## src/rtl/alu_steuerwerk_if.sv

```systemverilog
// Bundle of request, ALU and result signals between the sequencer and its neighbours.
// The slave modport is the sequencer's view. The master modport is the environment's view.
interface alu_steuerwerk_if #(
    parameter int DATENBREITE = 32
);
    logic                   auftragGueltig;
    logic                   auftragBereit;
    logic [5:0]             funktionscode;
    logic [DATENBREITE-1:0] daten1;
    logic [DATENBREITE-1:0] daten2;

    logic [5:0]             aluFunktionscode;
    logic [DATENBREITE-1:0] aluDaten1;
    logic [DATENBREITE-1:0] aluDaten2;
    logic                   aluStart;
    logic                   aluSchreiben;
    logic                   divFertig;
    logic                   wurzelFertig;
    logic [DATENBREITE-1:0] aluErgebnis;

    logic                   ergebnisGueltig;
    logic                   ergebnisBereit;
    logic [DATENBREITE-1:0] ergebnis;
    logic                   fehler;

    modport slave (
        input  auftragGueltig, funktionscode, daten1, daten2,
        input  divFertig, wurzelFertig, aluErgebnis, ergebnisBereit,
        output auftragBereit, aluFunktionscode, aluDaten1, aluDaten2,
        output aluStart, aluSchreiben, ergebnisGueltig, ergebnis, fehler
    );

    modport master (
        output auftragGueltig, funktionscode, daten1, daten2,
        output divFertig, wurzelFertig, aluErgebnis, ergebnisBereit,
        input  auftragBereit, aluFunktionscode, aluDaten1, aluDaten2,
        input  aluStart, aluSchreiben, ergebnisGueltig, ergebnis, fehler
    );
endinterface

```

## src/rtl/alu_steuerwerk.sv

```systemverilog
// alu_steuerwerk: sequencer in front of the ALU.
// It accepts one operation at a time, then pulses the ALU start and write strobes.
// For sqrt, div and mod it waits on the matching done flag, bounded by a timeout.
// It returns a registered result and an error flag.
// Optional macro ALU_STEUERWERK_DURCHREICHEN_EN: a new request may be accepted
// on the same edge as the result handoff, which removes the idle cycle in LEER.
module alu_steuerwerk #(
    parameter int DATENBREITE    = 32,
    parameter int TIMEOUT_ZYKLEN = 64,
    parameter int ZAEHLER_BREITE = 7
) (
    input  logic             clk,
    input  logic             rst_n,
    alu_steuerwerk_if.slave  bus
);

    typedef enum logic [2:0] {
        LEER,
        START,
        WARTEN,
        SCHREIBEN,
        ERFASSEN,
        AUSGABE
    } zustand_t;

    typedef enum logic [1:0] {
        KLASSE_EINZEL,
        KLASSE_WURZEL,
        KLASSE_DIV,
        KLASSE_ILLEGAL
    } klasse_t;

    localparam logic [ZAEHLER_BREITE-1:0] ZAEHLER_ENDE = ZAEHLER_BREITE'(TIMEOUT_ZYKLEN - 1);

    // Bit 5 marks float codes, which are not supported.
    // The listed single-cycle and multi-cycle codes are legal. Every other code is illegal.
    function automatic klasse_t klassifiziere(input logic [5:0] code);
        klasse_t k;
        if (code[5]) begin
            k = KLASSE_ILLEGAL;
        end else begin
            case (code[4:0])
                5'd0, 5'd1, 5'd2,
                5'd6, 5'd7, 5'd8, 5'd9,
                5'd16, 5'd17, 5'd18, 5'd19, 5'd20, 5'd21,
                5'd24, 5'd25, 5'd26, 5'd27, 5'd28:  k = KLASSE_EINZEL;
                5'd3:                               k = KLASSE_WURZEL;
                5'd4, 5'd5:                         k = KLASSE_DIV;
                default:                            k = KLASSE_ILLEGAL;
            endcase
        end
        return k;
    endfunction

    zustand_t                  zustand;
    klasse_t                   klasse;
    logic [5:0]                codeReg;
    logic [DATENBREITE-1:0]    daten1Reg;
    logic [DATENBREITE-1:0]    daten2Reg;
    logic [ZAEHLER_BREITE-1:0] zaehler;
    logic                      aluStartReg;
    logic                      aluSchreibenReg;
    logic                      gueltigReg;
    logic [DATENBREITE-1:0]    ergebnisReg;
    logic                      fehlerReg;
    logic                      bereitReg;

    logic                      bereit;
    logic                      annahme;
    logic                      fertig;
    klasse_t                   neueKlasse;

    // Ready is high in LEER. With pass-through enabled, ready follows the consumer during the handoff.
`ifdef ALU_STEUERWERK_DURCHREICHEN_EN
    assign bereit = bereitReg | ((zustand == AUSGABE) & bus.ergebnisBereit);
`else
    assign bereit = bereitReg;
`endif

    assign annahme    = bus.auftragGueltig & bereit;
    assign neueKlasse = klassifiziere(bus.funktionscode);
    assign fertig     = (klasse == KLASSE_DIV) ? bus.divFertig : bus.wurzelFertig;

    // Sequencer state, latched operation and all registered outputs.
    always_ff @(posedge clk or negedge rst_n) begin
        if (!rst_n) begin
            zustand         <= LEER;
            klasse          <= KLASSE_EINZEL;
            codeReg         <= '0;
            daten1Reg       <= '0;
            daten2Reg       <= '0;
            zaehler         <= '0;
            aluStartReg     <= 1'b0;
            aluSchreibenReg <= 1'b0;
            gueltigReg      <= 1'b0;
            ergebnisReg     <= '0;
            fehlerReg       <= 1'b0;
            bereitReg       <= 1'b0;
        end else begin
            aluStartReg     <= 1'b0;
            aluSchreibenReg <= 1'b0;

            case (zustand)
                LEER: begin
                    bereitReg <= 1'b1;
                end

                START: begin
                    zaehler <= '0;
                    if (klasse == KLASSE_EINZEL) begin
                        zustand         <= SCHREIBEN;
                        aluSchreibenReg <= 1'b1;
                    end else begin
                        zustand <= WARTEN;
                    end
                end

                WARTEN: begin
                    zaehler <= zaehler + 1'b1;
                    if (fertig) begin
                        zustand         <= SCHREIBEN;
                        aluSchreibenReg <= 1'b1;
                    end else if (zaehler == ZAEHLER_ENDE) begin
                        zustand     <= AUSGABE;
                        ergebnisReg <= '0;
                        fehlerReg   <= 1'b1;
                        gueltigReg  <= 1'b1;
                    end
                end

                SCHREIBEN: begin
                    zustand <= ERFASSEN;
                end

                ERFASSEN: begin
                    zustand     <= AUSGABE;
                    ergebnisReg <= bus.aluErgebnis;
                    fehlerReg   <= 1'b0;
                    gueltigReg  <= 1'b1;
                end

                AUSGABE: begin
                    if (bus.ergebnisBereit) begin
                        zustand    <= LEER;
                        gueltigReg <= 1'b0;
                        bereitReg  <= 1'b1;
                    end
                end

                default: begin
                    zustand <= LEER;
                end
            endcase

            if (annahme) begin
                codeReg   <= bus.funktionscode;
                daten1Reg <= bus.daten1;
                daten2Reg <= bus.daten2;
                klasse    <= neueKlasse;
                bereitReg <= 1'b0;
                if (neueKlasse == KLASSE_ILLEGAL) begin
                    zustand     <= AUSGABE;
                    ergebnisReg <= '0;
                    fehlerReg   <= 1'b1;
                    gueltigReg  <= 1'b1;
                end else begin
                    zustand     <= START;
                    aluStartReg <= 1'b1;
                    gueltigReg  <= 1'b0;
                end
            end
        end
    end

    assign bus.auftragBereit    = bereit;
    assign bus.aluFunktionscode = codeReg;
    assign bus.aluDaten1        = daten1Reg;
    assign bus.aluDaten2        = daten2Reg;
    assign bus.aluStart         = aluStartReg;
    assign bus.aluSchreiben     = aluSchreibenReg;
    assign bus.ergebnisGueltig  = gueltigReg;
    assign bus.ergebnis         = ergebnisReg;
    assign bus.fehler           = fehlerReg;

endmodule
```

## src/flat_wrapper.sv

```systemverilog
// flat-port wrapper written by rule: the top's interface ports become plain ports
module alu_steuerwerk_flat 
#(
    parameter int DATENBREITE    = 32,
    parameter int TIMEOUT_ZYKLEN = 64,
    parameter int ZAEHLER_BREITE = 7
)
  (clk, rst_n, bus_auftragGueltig, bus_funktionscode, bus_daten1, bus_daten2, bus_divFertig, bus_wurzelFertig, bus_aluErgebnis, bus_ergebnisBereit, bus_auftragBereit, bus_aluFunktionscode, bus_aluDaten1, bus_aluDaten2, bus_aluStart, bus_aluSchreiben, bus_ergebnisGueltig, bus_ergebnis, bus_fehler);
  alu_steuerwerk_if #(.DATENBREITE(DATENBREITE)) bus_i ();
  input  logic clk;
  input  logic rst_n;
  input wire logic [$bits(bus_i.auftragGueltig)-1:0] bus_auftragGueltig;
  input wire logic [$bits(bus_i.funktionscode)-1:0] bus_funktionscode;
  input wire logic [$bits(bus_i.daten1)-1:0] bus_daten1;
  input wire logic [$bits(bus_i.daten2)-1:0] bus_daten2;
  input wire logic [$bits(bus_i.divFertig)-1:0] bus_divFertig;
  input wire logic [$bits(bus_i.wurzelFertig)-1:0] bus_wurzelFertig;
  input wire logic [$bits(bus_i.aluErgebnis)-1:0] bus_aluErgebnis;
  input wire logic [$bits(bus_i.ergebnisBereit)-1:0] bus_ergebnisBereit;
  output wire logic [$bits(bus_i.auftragBereit)-1:0] bus_auftragBereit;
  output wire logic [$bits(bus_i.aluFunktionscode)-1:0] bus_aluFunktionscode;
  output wire logic [$bits(bus_i.aluDaten1)-1:0] bus_aluDaten1;
  output wire logic [$bits(bus_i.aluDaten2)-1:0] bus_aluDaten2;
  output wire logic [$bits(bus_i.aluStart)-1:0] bus_aluStart;
  output wire logic [$bits(bus_i.aluSchreiben)-1:0] bus_aluSchreiben;
  output wire logic [$bits(bus_i.ergebnisGueltig)-1:0] bus_ergebnisGueltig;
  output wire logic [$bits(bus_i.ergebnis)-1:0] bus_ergebnis;
  output wire logic [$bits(bus_i.fehler)-1:0] bus_fehler;
  assign bus_i.auftragGueltig = bus_auftragGueltig;
  assign bus_i.funktionscode = bus_funktionscode;
  assign bus_i.daten1 = bus_daten1;
  assign bus_i.daten2 = bus_daten2;
  assign bus_i.divFertig = bus_divFertig;
  assign bus_i.wurzelFertig = bus_wurzelFertig;
  assign bus_i.aluErgebnis = bus_aluErgebnis;
  assign bus_i.ergebnisBereit = bus_ergebnisBereit;
  assign bus_auftragBereit = bus_i.auftragBereit;
  assign bus_aluFunktionscode = bus_i.aluFunktionscode;
  assign bus_aluDaten1 = bus_i.aluDaten1;
  assign bus_aluDaten2 = bus_i.aluDaten2;
  assign bus_aluStart = bus_i.aluStart;
  assign bus_aluSchreiben = bus_i.aluSchreiben;
  assign bus_ergebnisGueltig = bus_i.ergebnisGueltig;
  assign bus_ergebnis = bus_i.ergebnis;
  assign bus_fehler = bus_i.fehler;
  alu_steuerwerk #(.DATENBREITE(DATENBREITE), .TIMEOUT_ZYKLEN(TIMEOUT_ZYKLEN), .ZAEHLER_BREITE(ZAEHLER_BREITE)) u_core (.clk(clk), .rst_n(rst_n), .bus(bus_i));
endmodule
```

## config.mk

```make
export PLATFORM = ihp-sg13g2
export DESIGN_NAME = alu_steuerwerk_flat
export DESIGN_NICKNAME = d
export VERILOG_FILES = /design/src/rtl/alu_steuerwerk_if.sv /design/src/rtl/alu_steuerwerk.sv /design/src/flat_wrapper.sv
export SDC_FILE = /design/constraint.sdc
export NUM_CORES = 1
export LEC_CHECK = 0
export ABC_CLOCK_PERIOD_IN_PS = 3600
export BUFFER_PORTS_ARGS = -buffer_cell sg13g2_buf_1
export CAP_MARGIN = 0
export CORE_ASPECT_RATIO = 0.8
export CORE_UTILIZATION = 47
export DETAILED_ROUTE_END_ITERATION = 6
export GPL_TIMING_DRIVEN = 0
export PLACE_DENSITY = 0.77
export SETUP_SLACK_MARGIN = 0.1
export SLEW_MARGIN = 40
export SYNTH_ARGS = -nofsm -noshare
export SYNTH_HDL_FRONTEND = slang
export SYNTH_SLANG_ARGS = --single-unit
```

## constraint.sdc

```tcl
create_clock -name clk -period 3.6 [get_ports clk]
set_clock_uncertainty 0.1 [all_clocks]
set_input_delay 0.72 -clock clk [delete_from_list [all_inputs] [get_ports clk]]
set_output_delay 0.72 -clock clk [all_outputs]
set_load 0.005 [all_outputs]
```

# Word level (Yosys, flattened, before mapping)
# Memory sizes are Yosys's and may differ from the RTL's.
# Cells that the tools add are included.
# totals
regBits,119
latchBits,0
ramBits,0
mem_bits_ro,64
word_cells,70
n_memories,1
# mem_list
name,words,word_bits,rd,rd_clocked_by_memory_dff,write_ports,line_no,source
(no name shown),32,2,1,0,0,alu_steuerwerk.sv:42,case (code[4:0])
# classes
addsub,1
mul,0
div,0
magnitude_cmp,0
eq_ne,13
shift,0
muxes,34
bitwise,1
reduce_logical,8
# ops
op,n
32-bit 2-to-1 mux,4
32-bit case mux with 2 select lines,1
3-bit case mux with 6 select lines,1
1-bit 2-to-1 mux,17
3-bit 2-to-1 mux,5
7-bit case mux with 2 select lines,1
7-bit by 1-bit adder with 7-bit output (second input constant),1
7-bit by 6-bit == test with 1-bit output (second input constant),1
3-bit by 2-bit == test with 1-bit output (second input constant),2
3-bit == test (second input constant),2
3-bit by 2-bit != test with 1-bit output (second input constant),2
1-bit case mux with 2 select lines,3
2-bit == test (second input constant),2
4-bit by 1-bit != test with 1-bit output (second input constant),1
4-bit AND reduction,1
4-bit nonzero test,1
3-bit by 1-bit == test with 1-bit output (second input constant),1
3-bit zero test,1
3-bit by 1-bit != test with 1-bit output (second input constant),1
1-bit case mux with 3 select lines,1
3-bit AND reduction,1
3-bit nonzero test,1
2-bit zero test,1
2-bit 2-to-1 mux,1
other kinds (4),4

# Longest topological paths before layout
# Gate-level depths: netlist (run 1).
# logic_depth
depth_word,6
mapped_depth,7
ltp_nobuf,5

# Least setup slack after synthesis (run 1)
# OpenSTA, ideal clock, no wires.
# synth_path
path_type,input to register
start,input port bus_funktionscode[4]
end,"register u_core.gueltigReg, in the netlist u_core.bus.ergebnisGueltig"
setup_ps,122
arrival_time_ps,1428
required_time_ps,3378
setup_slack_ps,1950
stages,6
n_path_buf,1
path_cell_list,buf_4 > mux2_1 > a221oi_1 > nand2_1 > and2_1 > mux2_1
# synth_via
elab_chain_cells,5
# synth_lines
element,line_no,source
start: declaration,flat_wrapper.sv:13,input wire logic [$bits(bus_i.funktionscode)-1:0] bus_funktionscode;
memory 32 x 2 bit,-,
2-bit 2-to-1 mux,alu_steuerwerk.sv:39,if (code[5]) begin
2-bit == test,alu_steuerwerk.sv:161,if (neueKlasse == KLASSE_ILLEGAL) begin
1-bit 2-to-1 mux,alu_steuerwerk.sv:161,
1-bit 2-to-1 mux,alu_steuerwerk.sv:155,if (annahme) begin
end signal: assignment,alu_steuerwerk.sv:145,gueltigReg <= 1'b0;
end signal: assignment,alu_steuerwerk.sv:165,gueltigReg <= 1'b1;
end signal: assignment,alu_steuerwerk.sv:169,gueltigReg <= 1'b0;
end: declaration,alu_steuerwerk.sv:63,logic gueltigReg;
# Every way passes these cells.
# A chain may end at the register's enable or synchronous reset.

# Final worst setup path (run 1)
# layout_path
start,input port bus_auftragGueltig
end,"register u_core.daten2Reg[24], in the netlist u_core.bus.aluDaten2[24]"
# layout_via
elab_chain_cells,1
# layout_lines
element,line_no,source
start: declaration,flat_wrapper.sv:12,input wire logic [$bits(bus_i.auftragGueltig)-1:0] bus_auftragGueltig;
1-bit AND,alu_steuerwerk.sv:80,assign annahme = bus.auftragGueltig & bereit;
end signal: assignment,alu_steuerwerk.sv:158,daten2Reg <= bus.daten2;
end: declaration,alu_steuerwerk.sv:59,logic [DATENBREITE-1:0] daten2Reg;
# Every way passes these cells.

==> flow_metrics.py, run 1 <==
metrics = {
    "setup_path": {
        "worstSetupStartpointType": "input pin",
        "worstSetupPathType": "in2reg",
        "r2r_start": "u_core.bus.auftragBereit",
        "cp_max_fo": 8,
        "cp-end-kind": "register",
        "r2r_slack_ns": 2.01,
        "crit_start": "bus_auftragGueltig",
        "critical_path_arrival_ns": 1.96,
        "worstSetupEndpoint": "u_core.bus.aluDaten2[24]",
        "critPathRequiredTime_ns": 3.74,
        "reg2reg_to": "u_core.bus.aluDaten2[24]",
        "rr_worst_depth": 7,
    },
    "job": {
        "max_cap_viol_count": 0,
    },
    "pwr": {
        "power_mw": 6.369,
        "intPower_mw": 4.800,
        "switching_power_mw": 1.568,
        "pwr-share-clk_pct": 29.0,
        "max-vdd-ir-drop_uv": 8456,
        "p_seq_share_pct": 45.6,
        "combinationalPowerShare_pct": 25.4,
        "swShare_pct": 24.62,
        "power_density_nw_per_um2": 478.4,
        "leakagePower_nw": 544.6,
    },
    "logic_synthesis": {
        "ys_seq_elements": 119,
        "syn-mean-instance-area_um2": 22.63,
        "yosysUniqueCellTypes": 30,
        "synth_nets": 543,
        "yosysSeqAreaShare_pct": 59.22,
        "yosys_warnings": 1,
        "synthCells": 435,
        "syn_area_um2": 9845,
    },
    "route": {
        "ant_nets": 0,
        "vias": 4723,
        "wire_per_inst_um": 32.77,
        "first_pass_iters": 4,
        "routed_via_density": 6.239,
        "wl_um": 24810,
        "drc": 0,
        "drt_iter0_markers": 288,
    },
    "placed_design": {
        "portBuffers": 211,
        "preCtsSetupSlack_ns": 1.418,
        "hpwl_um": 19250,
        "placed_cell_area_um2": 11760,
        "finalWeightedCongestion": 0.5057,
        "placed_cells": 699,
    },
    "floorplanning": {
        "fp.dieH_um": 164.5,
        "ioPinCount": 215,
        "dieArea_um2": 32370,
        "die_w_um": 196.8,
        "rows": 33,
        "core_um2": 20120,
        "initial_core_util_pct": 48.94,
        "num_tap_cells": 0,
    },
    "timing": {
        "post-route-period-util_pct": 50.48,
        "setup_viol": 0,
        "slew_headroom_pct": 89.46,
        "finalHoldViolCount": 0,
        "drv_fanout": 1,
        "fin_crit_ns": 1.817,
        "worstMarginPinSlew_ns": 0.2642,
        "rsz0062_at_grt": "false",
        "fmax_mhz": 550.3,
        "setup_ws_ns": 1.783,
        "slew_violations": 0,
    },
    "final_layout": {
        "fin_nets": 858,
        "fin_cells": 757,
        "fin_util_pct": 66.18,
        "synthToLayoutAreaGrowth_pct": 35.24,
        "mostFrequentLayoutCells": "buf_1 (273), dfrbpq_1 (119), mux2_1 (72)",
        "mostFrequentLayoutCell": "buf_1",
        "drive_above_1_share_pct": 14.40,
        "final_area_um2": 13310,
        "antennaDiodeCount": 0,
    },
    "grt": {
        "grt_first_pass_wirelength_um": 37440,
        "grt_max_degree": 17,
        "antenna_found_initial": 0,
        "grt.overflow.total": 0,
        "grt_pass1_vias": 4946,
        "groute.usage.overall_pct": 10.21,
    },
    "cts": {
        "clk_pin_slew_worst_paths_ns": 0.02,
        "cts_made_buffers": 49,
        "clock_latency_ns": 0.36,
        "cts_sinks": 119,
        "cts_root_buffer": "buf_8",
        "clk_path_buf_depth": 3,
        "cts_setup_buffers": 0,
        "htreeDepth": 5,
        "cts_hold_buf": 0,
        "cts_tree": "done",
        "cts-resized-gates": 0,
    },
    "outcome": {
        "status": "complete, but fails checks",
        "violations": "fanout limit",
    },
    "worst_hold_path": {
        "hp-class": "reg2reg",
    },
}
metal layers:
layer	global-route usage, %	wire [um]
Metal3	14.26	9801
Metal4	0.1132	720
Metal2	28.30	14280
Metal5	0	2
worst min path at each step:
stage	endpoint	cells after the start	start	slack [ns]
finish	u_core.bus.aluDaten1[25]	1	u_core.bus.aluDaten1[25]	0.21
CTS	u_core.bus.ergebnis[2]	2	u_core.bus.ergebnis[2]	0.21
floorplan	u_core.zaehler[6]	2	u_core.zaehler[6]	0.18
detailed placement	u_core.zaehler[6]	2	u_core.zaehler[6]	0.20
global placement	u_core.zaehler[6]	2	u_core.zaehler[6]	0.19
global route	u_core.bus.aluDaten1[22]	1	u_core.bus.aluDaten1[22]	0.22
stage by stage:
step           hold slack (ns)  setup TNS, ns
2_1_floorplan           0.1757              0
3_3_place_gp            0.1933         -17.63
3_5_place_dp            0.2018              0
4_1_cts                 0.2104              0
5_1_grt                 0.2224              0
6_report                0.2123              0
registers in the layout (all words and copies together) (netlist names):
register                     flops
u_core.klasse                    2
u_core.bus.ergebnisGueltig       1
u_core.bus.auftragBereit         1
u_core.zustand                   3
u_core.bus.aluStart              1
u_core.zaehler                   7
u_core.bus.fehler                1
u_core.bus.aluSchreiben          1
u_core.bus.aluDaten2            32
u_core.bus.aluDaten1            32
u_core.bus.aluFunktionscode      6
u_core.bus.ergebnis             32
logic make-up after synthesis:
logic type             synth area share [%]
AO/OA/AOI/OAI                         12.81
XOR/XNOR                             0.1475
buffers and inverters                 6.175
flip-flops                            59.22
multiplexers                          13.47
AND/OR/NAND/NOR                       8.166
Yosys cell counts (all sizes together):
cell	n	share of area, %
or2	1	0.092
nor3	8	0.74
inv	5	0.28
dfrbpq	119	59
mux2	73	13
and2	6	0.55
o21ai	25	2.3
and4	1	0.15
nand2	7	0.52
nand2b	9	0.83
or4	1	0.15
dlygate4sd2	2	0.29
nand3b	2	0.26
nor2	10	0.85
a22oi	40	4.4
nand3	36	3.3
nand4	2	0.22
xnor2	1	0.15
buf	35	5.6
and3	1	0.13
a21oi	45	5.8
nor2b	4	0.37
a221oi	2	0.29
worst max-delay path: stages:
cell and delay [ns]:
buf_1 0.07, nand2_1 0.04, buf_1 0.16, buf_2 0.14, buf_1 0.21, buf_2 0.16, buf_1 0.23, mux2_1 0.23
layout make-up:
cell class                 instances  area (um^2)
timing repair buffer             264         1916
clock inverter                     9        48.99
fill                             911         6804
multi-input combinational        274         3407
sequential                       119         5830
buffer                            37        580.6
clock buffer                      49         1504
inverter                           5        27.22
power by group through the flow:
| stage | Combinational (mW) | Clock, mW | Sequential (mW) |
|---|---|---|---|
| final | 1.62 | 1.85 | 2.90 |
| after global routing | 1.77 | 1.93 | 2.95 |
| after global placement | 1.49 | 0 | 2.90 |
| after detailed placement | 1.60 | 0 | 2.91 |
| after CTS | 1.63 | 1.86 | 2.91 |
| after floorplan | 0.926 | 0 | 2.88 |
Note: power is estimated with default switching activity, not from simulation.
==> run 2, diff against run 1 <==
- ABC_AREA: not set -> 1
- ABC_CLOCK_PERIOD_IN_PS: 3600 -> 1570
- CORE_UTILIZATION: 47 -> 45
- PLACE_DENSITY: 0.77 -> 0.78
- clock period: 3.6 -> 1.57 ns (I/O delays scaled with it)
==> run 2 against run 1 <==
The run still ends with fanout limit unresolved; wire length down 11%; via count down 11%; hold slack worse by 0.19 ns; clock power up 130%; power up 110%; critical path depth up 5; sequential power up 120%; sequential share of layout area up 2.0 points; register-to-register slack worse by 1.9 ns; cell count down 0.13%; global-route usage down 1.1 points; core utilization down 1.5 points; largest power group unchanged; critical endpoint is now u_core.zaehler[6].
==> flow_metrics.py, run 2 <==
metrics = {
    "route": {
        "drc": 0,
        "first_pass_iters": 4,
        "vias": 4205,
        "wl_metal3_um": 9429,
        "drt-metal2-wl_um": 12150,
        "drt_iter0_markers": 149,
        "routed_via_density": 5.562,
        "route.metal4.wl_um": 379,
        "wire_per_inst_um": 29.04,
        "wl_um": 21960,
        "ant_nets": 0,
    },
    "logic_synthesis": {
        "yosysSeqAreaShare_pct": 64.39,
        "synthTopCellsByArea": "dfrbpq_1 (64%), mux2_1 (13%), nand2_1 (4.7%), a21oi_1 (4.1%), nand3_1 (3.8%)",
        "synth.top_cells.by_count": "dfrbpq_1 (119), mux2_1 (66), nand2_1 (59)",
        "synthFlopType": "dfrbpq_1",
        "yosysTopAreaCellShare_pct": 64.39,
        "synth_compound_area_share_pct": 6.473,
        "yosysMostFrequentCell": "dfrbpq_1",
        "synth_nets": 528,
        "synthCells": 420,
        "ys_seq_elements": 119,
        "syn_area_um2": 9054,
        "syn-mean-instance-area_um2": 21.56,
        "synthMuxAreaShare_pct": 13.23,
        "yosys_warnings": 1,
        "yosys.area.top_type": "dfrbpq_1",
        "synthXorXnorAreaFrac_pct": 0,
        "synth_comb_area_leader": "multiplexers",
        "yosysUniqueCellTypes": 24,
        "synth-simple-area-share_pct": 11.32,
    },
    "floorplanning": {
        "die_w_um": 193.6,
        "initial_core_util_pct": 45.96,
        "dieArea_um2": 31340,
        "fp.dieH_um": 161.9,
        "ioPinCount": 215,
        "num_tap_cells": 0,
        "rows": 33,
        "core_um2": 19700,
    },
    "pwr": {
        "pwr-share-clk_pct": 32.1,
        "power_density_nw_per_um2": 1028,
        "max-vdd-ir-drop_uv": 11750,
        "p_seq_share_pct": 47.9,
        "leakagePower_nw": 536.5,
        "swShare_pct": 21.96,
        "switching_power_mw": 2.878,
        "intPower_mw": 10.22,
        "combinationalPowerShare_pct": 20.0,
    },
    "grt": {
        "groute.usage.overall_pct": 9.145,
        "grt_max_degree": 17,
        "antenna_found_initial": 0,
        "grt_first_pass_wirelength_um": 32640,
        "grt_pass1_vias": 4463,
        "grt.overflow.total": 0,
    },
    "timing": {
        "finalHoldViolCount": 0,
        "rsz0062_at_grt": "true",
        "fin_crit_ns": 1.426,
        "fmax_mhz": 701.1,
        "drv_fanout": 1,
        "worstMarginPinSlew_ns": 0.2479,
        "setup_ws_ns": 0.1437,
        "slew_headroom_pct": 90.12,
        "slew_violations": 0,
        "post-route-period-util_pct": 90.85,
        "setup_viol": 0,
    },
    "setup_path": {
        "slowest_delay_ns": 0.19,
        "critical_path_arrival_ns": 1.56,
        "cp-end-kind": "register",
        "r2r_slack_ns": 0.14,
        "worstSetupPathType": "reg2reg",
        "worst-path-buf-inv": 8,
        "cp_max_fo": 3,
        "cpLargestDelayFamily": "buffers and inverters",
        "path_common_cell": "buf_1",
        "crit_chain": "nand2_2 -> nor3_2 -> nand3_1 -> buf_1 -> buf_1 -> buf_1 -> buf_1 -> buf_1 -> buf_1 -> buf_1 -> buf_2 -> a21oi_2 -> o21ai_1",
        "cp_slowest_cell": "dfrbpq_2",
        "worstSetupStartpointType": "register",
        "critPathRequiredTime_ns": 1.71,
    },
    "final_layout": {
        "mostFrequentLayoutCell": "buf_1",
        "mostFrequentLayoutCells": "buf_1 (285), dfrbpq_1 (117), mux2_1 (66)",
        "synthToLayoutAreaGrowth_pct": 40.82,
        "fin_nets": 857,
        "fill_cells": 943,
        "final_area_um2": 12750,
        "fin_util_pct": 64.72,
        "drive_above_1_share_pct": 10.05,
        "antennaDiodeCount": 0,
    },
    "cts": {
        "cts_tree": "done",
        "clock_latency_ns": 0.36,
        "cts_sinks": 119,
        "cts_root_buffer": "buf_8",
        "clk_path_buf_depth": 3,
        "htreeDepth": 5,
        "clk_pin_slew_worst_paths_ns": 0.03,
        "cts_hold_buf": 0,
        "cts_made_buffers": 49,
    },
    "placed_design": {
        "hpwl_um": 16910,
        "finalWeightedCongestion": 0.5290,
        "preCtsSetupSlack_ns": -0.2377,
        "placed_cell_area_um2": 10910,
        "portBuffers": 214,
    },
    "outcome": {
        "violations": "fanout limit",
        "status": "complete, but fails checks",
    },
    "job": {
        "max_cap_viol_count": 0,
    },
    "worst_hold_path": {
        "hp-class": "in2reg",
    },
}
==> run 2: path summary, 6_finish.rpt <==
kind                                                      from                              to  cells past startpoint
min in group asynchronous                                rst_n               u_core.zaehler[1]                      2
worst max-delay path                         u_core.zaehler[1]               u_core.zaehler[6]                     13
worst min-delay path                       bus_aluErgebnis[19]         u_core.bus.ergebnis[19]                      3
max in group asynchronous                                rst_n  u_core.bus.aluFunktionscode[5]                      4
worst min register to register  u_core.bus.aluFunktionscode[0]  u_core.bus.aluFunktionscode[0]                      2
worst max register to register               u_core.zaehler[1]               u_core.zaehler[6]                     13
==> run 2: worst register-to-register path: cells and delay by family (launching register included) <==
family | cells | stage delay [ns]
AOI/OAI and AO/OA | 2 | 0.14
buffers and inverters | 8 | 0.55
DFF | 1 | 0.19
and+or+nand+nor | 3 | 0.34
==> run 2: cells by family after synthesis <==
logic type | count (synthesis)
and+or+nand+nor | 124
buffers and inverters | 48
muxes | 66
DFF | 119
AOI/OAI and AO/OA | 63
==> run 2: metal layers <==
| layer | up-vias | GRT usage, % | part of all wire (%) |
|---|---|---|---|
| Metal1 | 2210 | - | - |
| Metal2 | 1922 | 22.91 | 55 |
| Metal3 | 73 | 14.41 | 43 |
| Metal4 | 0 | 0.08434 | 1.7 |
| Metal5 | - | 0 | 0 |
==> run 2: cell type report <==
cell class,instances,area (um^2),share of cell area (%)
Inverter,25,141.5,1.110
Timing Repair Buffer,278,2101,16.48
Multi-Input combinational cell,253,2814,22.07
Clock inverter,9,48.99,0.3842
Buffer,23,306.6,2.405
Sequential cell,119,5833,45.75
Clock buffer,49,1504,11.80
==> run 2: metrics by stage <==
stage | total power, mW | instances | setup TNS, ns | hold slack (ns)
CTS | 13.13 | 742 | 0 | 0.01096
floorplan | 7.600 | 420 | 0 | 0.1671
finish | 13.10 | 756 | 0 | 0.02714
global placement | 8.680 | 634 | -207.92 | 0.1765
detailed placement | 8.872 | 676 | -3.639 | 0.1799
global route | 13.65 | 756 | 0 | 0.008245
==> run 2: repair_timing <==
action | CTS | global route
resized for setup | 5 | 16
pin swaps | 1 | 9
setup buffers | 8 | 14
hold endpoints to repair | 0 | 0
setup endpoints to repair | 10 | 31
==> run 2: power by group through the flow <==
stage          sequential [mW]  combinational, mW  clock (mW)
2_1_floorplan             6.27               1.33           0
3_3_place_gp              6.27               2.41           0
3_5_place_dp              6.30               2.57           0
4_1_cts                   6.29               2.61        4.23
5_1_grt                   6.38               2.89        4.39
6_report                  6.28               2.62        4.21
==> run 3, diff against run 2 <==
- ABC_AREA: 1 -> 0
- CORE_UTILIZATION: 45 -> 46
==> run 3 against run 2 <==
The flow still finishes with violations (fanout limit); setup slack better by 0.020 ns; wire length is 11% higher; clock power about the same; combinational power is 41% higher; critical path type unchanged; largest cell class unchanged; highest routed layer is now Metal5.
==> flow_metrics.py, run 3 (synthesis gave the netlist of run 1 again) <==
metrics = {
    "cts": {
        "clk_path_buf_depth": 3,
        "clk_pin_slew_worst_paths_ns": 0.02,
        "cts_hold_buf": 0,
        "cts_root_buffer": "buf_8",
        "cts_tree": "done",
        "htreeDepth": 5,
        "cts_sinks": 119,
        "cts_made_buffers": 49,
        "clock_latency_ns": 0.36,
    },
    "timing": {
        "rsz0062_at_grt": "false",
        "worstMarginPinSlew_ns": 0.2569,
        "fin_crit_ns": 1.406,
        "drv_fanout": 1,
        "setup_ws_ns": 0.1640,
        "fin_tns_setup_ns": 0,
        "post-route-period-util_pct": 89.56,
        "fmax_mhz": 711.2,
        "slew_headroom_pct": 89.75,
        "setup_viol": 0,
        "finalHoldViolCount": 0,
        "slew_violations": 0,
    },
    "route": {
        "ant_nets": 0,
        "first_pass_iters": 4,
        "vias": 4735,
        "wire_per_inst_um": 32.30,
        "drc": 0,
        "drt_iter0_markers": 377,
        "wl_um": 24450,
        "routed_via_density": 6.255,
    },
    "grt": {
        "antenna_found_initial": 0,
        "grt_pass1_vias": 4898,
        "grt_max_degree": 17,
        "grt.overflow.total": 0,
        "grt_first_pass_wirelength_um": 36440,
        "groute.usage.overall_pct": 9.710,
    },
    "worst_hold_path": {
        "hp-class": "in2reg",
        "hold_start": "bus_daten2[20]",
    },
    "setup_path": {
        "worstSetupStartpointType": "register",
        "cp_slowest_cell": "or4_1",
        "cp-end-kind": "register",
        "r2r_start": "u_core.klasse[0]",
        "crit_chain": "nand2b_1 -> mux2_2 -> or4_1 -> buf_8 -> buf_16 -> buf_2 -> nand3_1 -> a21oi_2",
        "crit_start": "u_core.klasse[0]",
        "critical_path_arrival_ns": 1.54,
        "worstSetupPathType": "reg2reg",
        "slowest_delay_ns": 0.24,
        "cp_max_fo": 8,
        "critPathRequiredTime_ns": 1.70,
    },
    "final_layout": {
        "fin_cells": 757,
        "mostFrequentLayoutCell": "buf_1",
        "fin_util_pct": 63.70,
        "drive_above_1_share_pct": 15.98,
        "fill_cells": 988,
        "synthToLayoutAreaGrowth_pct": 35.72,
        "antennaDiodeCount": 0,
        "fin_nets": 858,
        "mostFrequentLayoutCells": "buf_1 (261), dfrbpq_1 (119), mux2_1 (72)",
    },
    "placed_design": {
        "portBuffers": 211,
        "finalWeightedCongestion": 0.5285,
        "hpwl_um": 18910,
        "placed_cells": 697,
        "preCtsSetupSlack_ns": -0.2080,
    },
    "pwr": {
        "max-vdd-ir-drop_uv": 18710,
        "power_density_nw_per_um2": 1091,
        "leakagePower_nw": 594.6,
    },
    "floorplanning": {
        "initial_core_util_pct": 46.94,
        "dieArea_um2": 32930,
        "rows": 34,
        "fp.dieH_um": 165.9,
        "core_um2": 20970,
        "num_tap_cells": 0,
        "die_w_um": 198.6,
        "ioPinCount": 215,
    },
    "outcome": {
        "violations": "fanout limit",
        "status": "complete, but fails checks",
    },
    "job": {
        "max_cap_viol_count": 0,
    },
}
-- run 3: cell types whose count changed in the layout (fill, tap and decap cells not counted), moves of 16 or more --
cell | previous run | this run
nand2_1 | 59 | 7
a21oi_2 | 1 | 30
buf_1 | 285 | 261
inv_1 | 31 | 14
a22oi_1 | 0 | 40
buf_2 | 5 | 21
a21oi_1 | 40 | 15
-- run 3: critical path: cells and delay by family (launching register included) --
kind                   cells  cell delay (ns)
multiplexers               1             0.21
flip-flops                 1             0.20
AO/OA/AOI/OAI              1             0.06
buffers and inverters      3             0.30
AND/OR/NAND/NOR            3             0.41
-- run 3: final timing paths --
kind                                            end  slack [ns]  cells past startpoint
max                         u_core.bus.ergebnis[13]        0.16                      8
min                        u_core.bus.aluDaten2[20]        0.04                      2
max reg2reg                 u_core.bus.ergebnis[13]        0.16                      8
min reg2reg                 u_core.bus.ergebnis[31]        0.21                      2
max in group asynchronous   u_core.bus.aluDaten1[7]        0.23                      5
min in group asynchronous         u_core.zustand[1]        0.31                      2
-- run 3: stage by stage --
step | cell area (um^2) | hold WS (ns) | power [mW]
after floorplan | 9845 | 0.1757 | 8.737
after global placement | 11380 | 0.1880 | 10.03
after detailed placement | 11750 | 0.2090 | 10.33
after CTS | 13310 | 0.01998 | 14.60
after global routing | 13360 | 0.006484 | 15.20
final | 13360 | 0.04016 | 14.58
-- run 3: power by group --
group	switching [mW]	internal (mW)
Clock	1.20	3.03
Combinational	1.80	1.89
Sequential	0.544	6.12
Total	3.55	11.0
-- run 3: what timing repair did --
action,4_1_cts,5_1_grt
endpoints found under the setup margin,44,57
setup buffers,0,2
pin swaps,0,1
resized for setup,7,6
-- run 3: layout make-up --
type,count,area [um^2],share of cell area (%)
buffer,37,580.6,4.345
timing repair buffer,264,1963,14.69
clock inverter,9,48.99,0.3666
sequential,119,5830,43.63
inverter,5,27.22,0.2037
multi-input combinational,274,3407,25.50
clock buffer,49,1504,11.26
-- run 3: per-layer routing --
layer	wire length, um	up-vias	part of all wire (%)	track usage (%)
Metal3	9335	146	38	13.24
Metal1	-	2328	-	-
Metal4	856	4	3.5	0
Metal5	36	-	0.15	0
Metal2	14220	2257	58	26.98
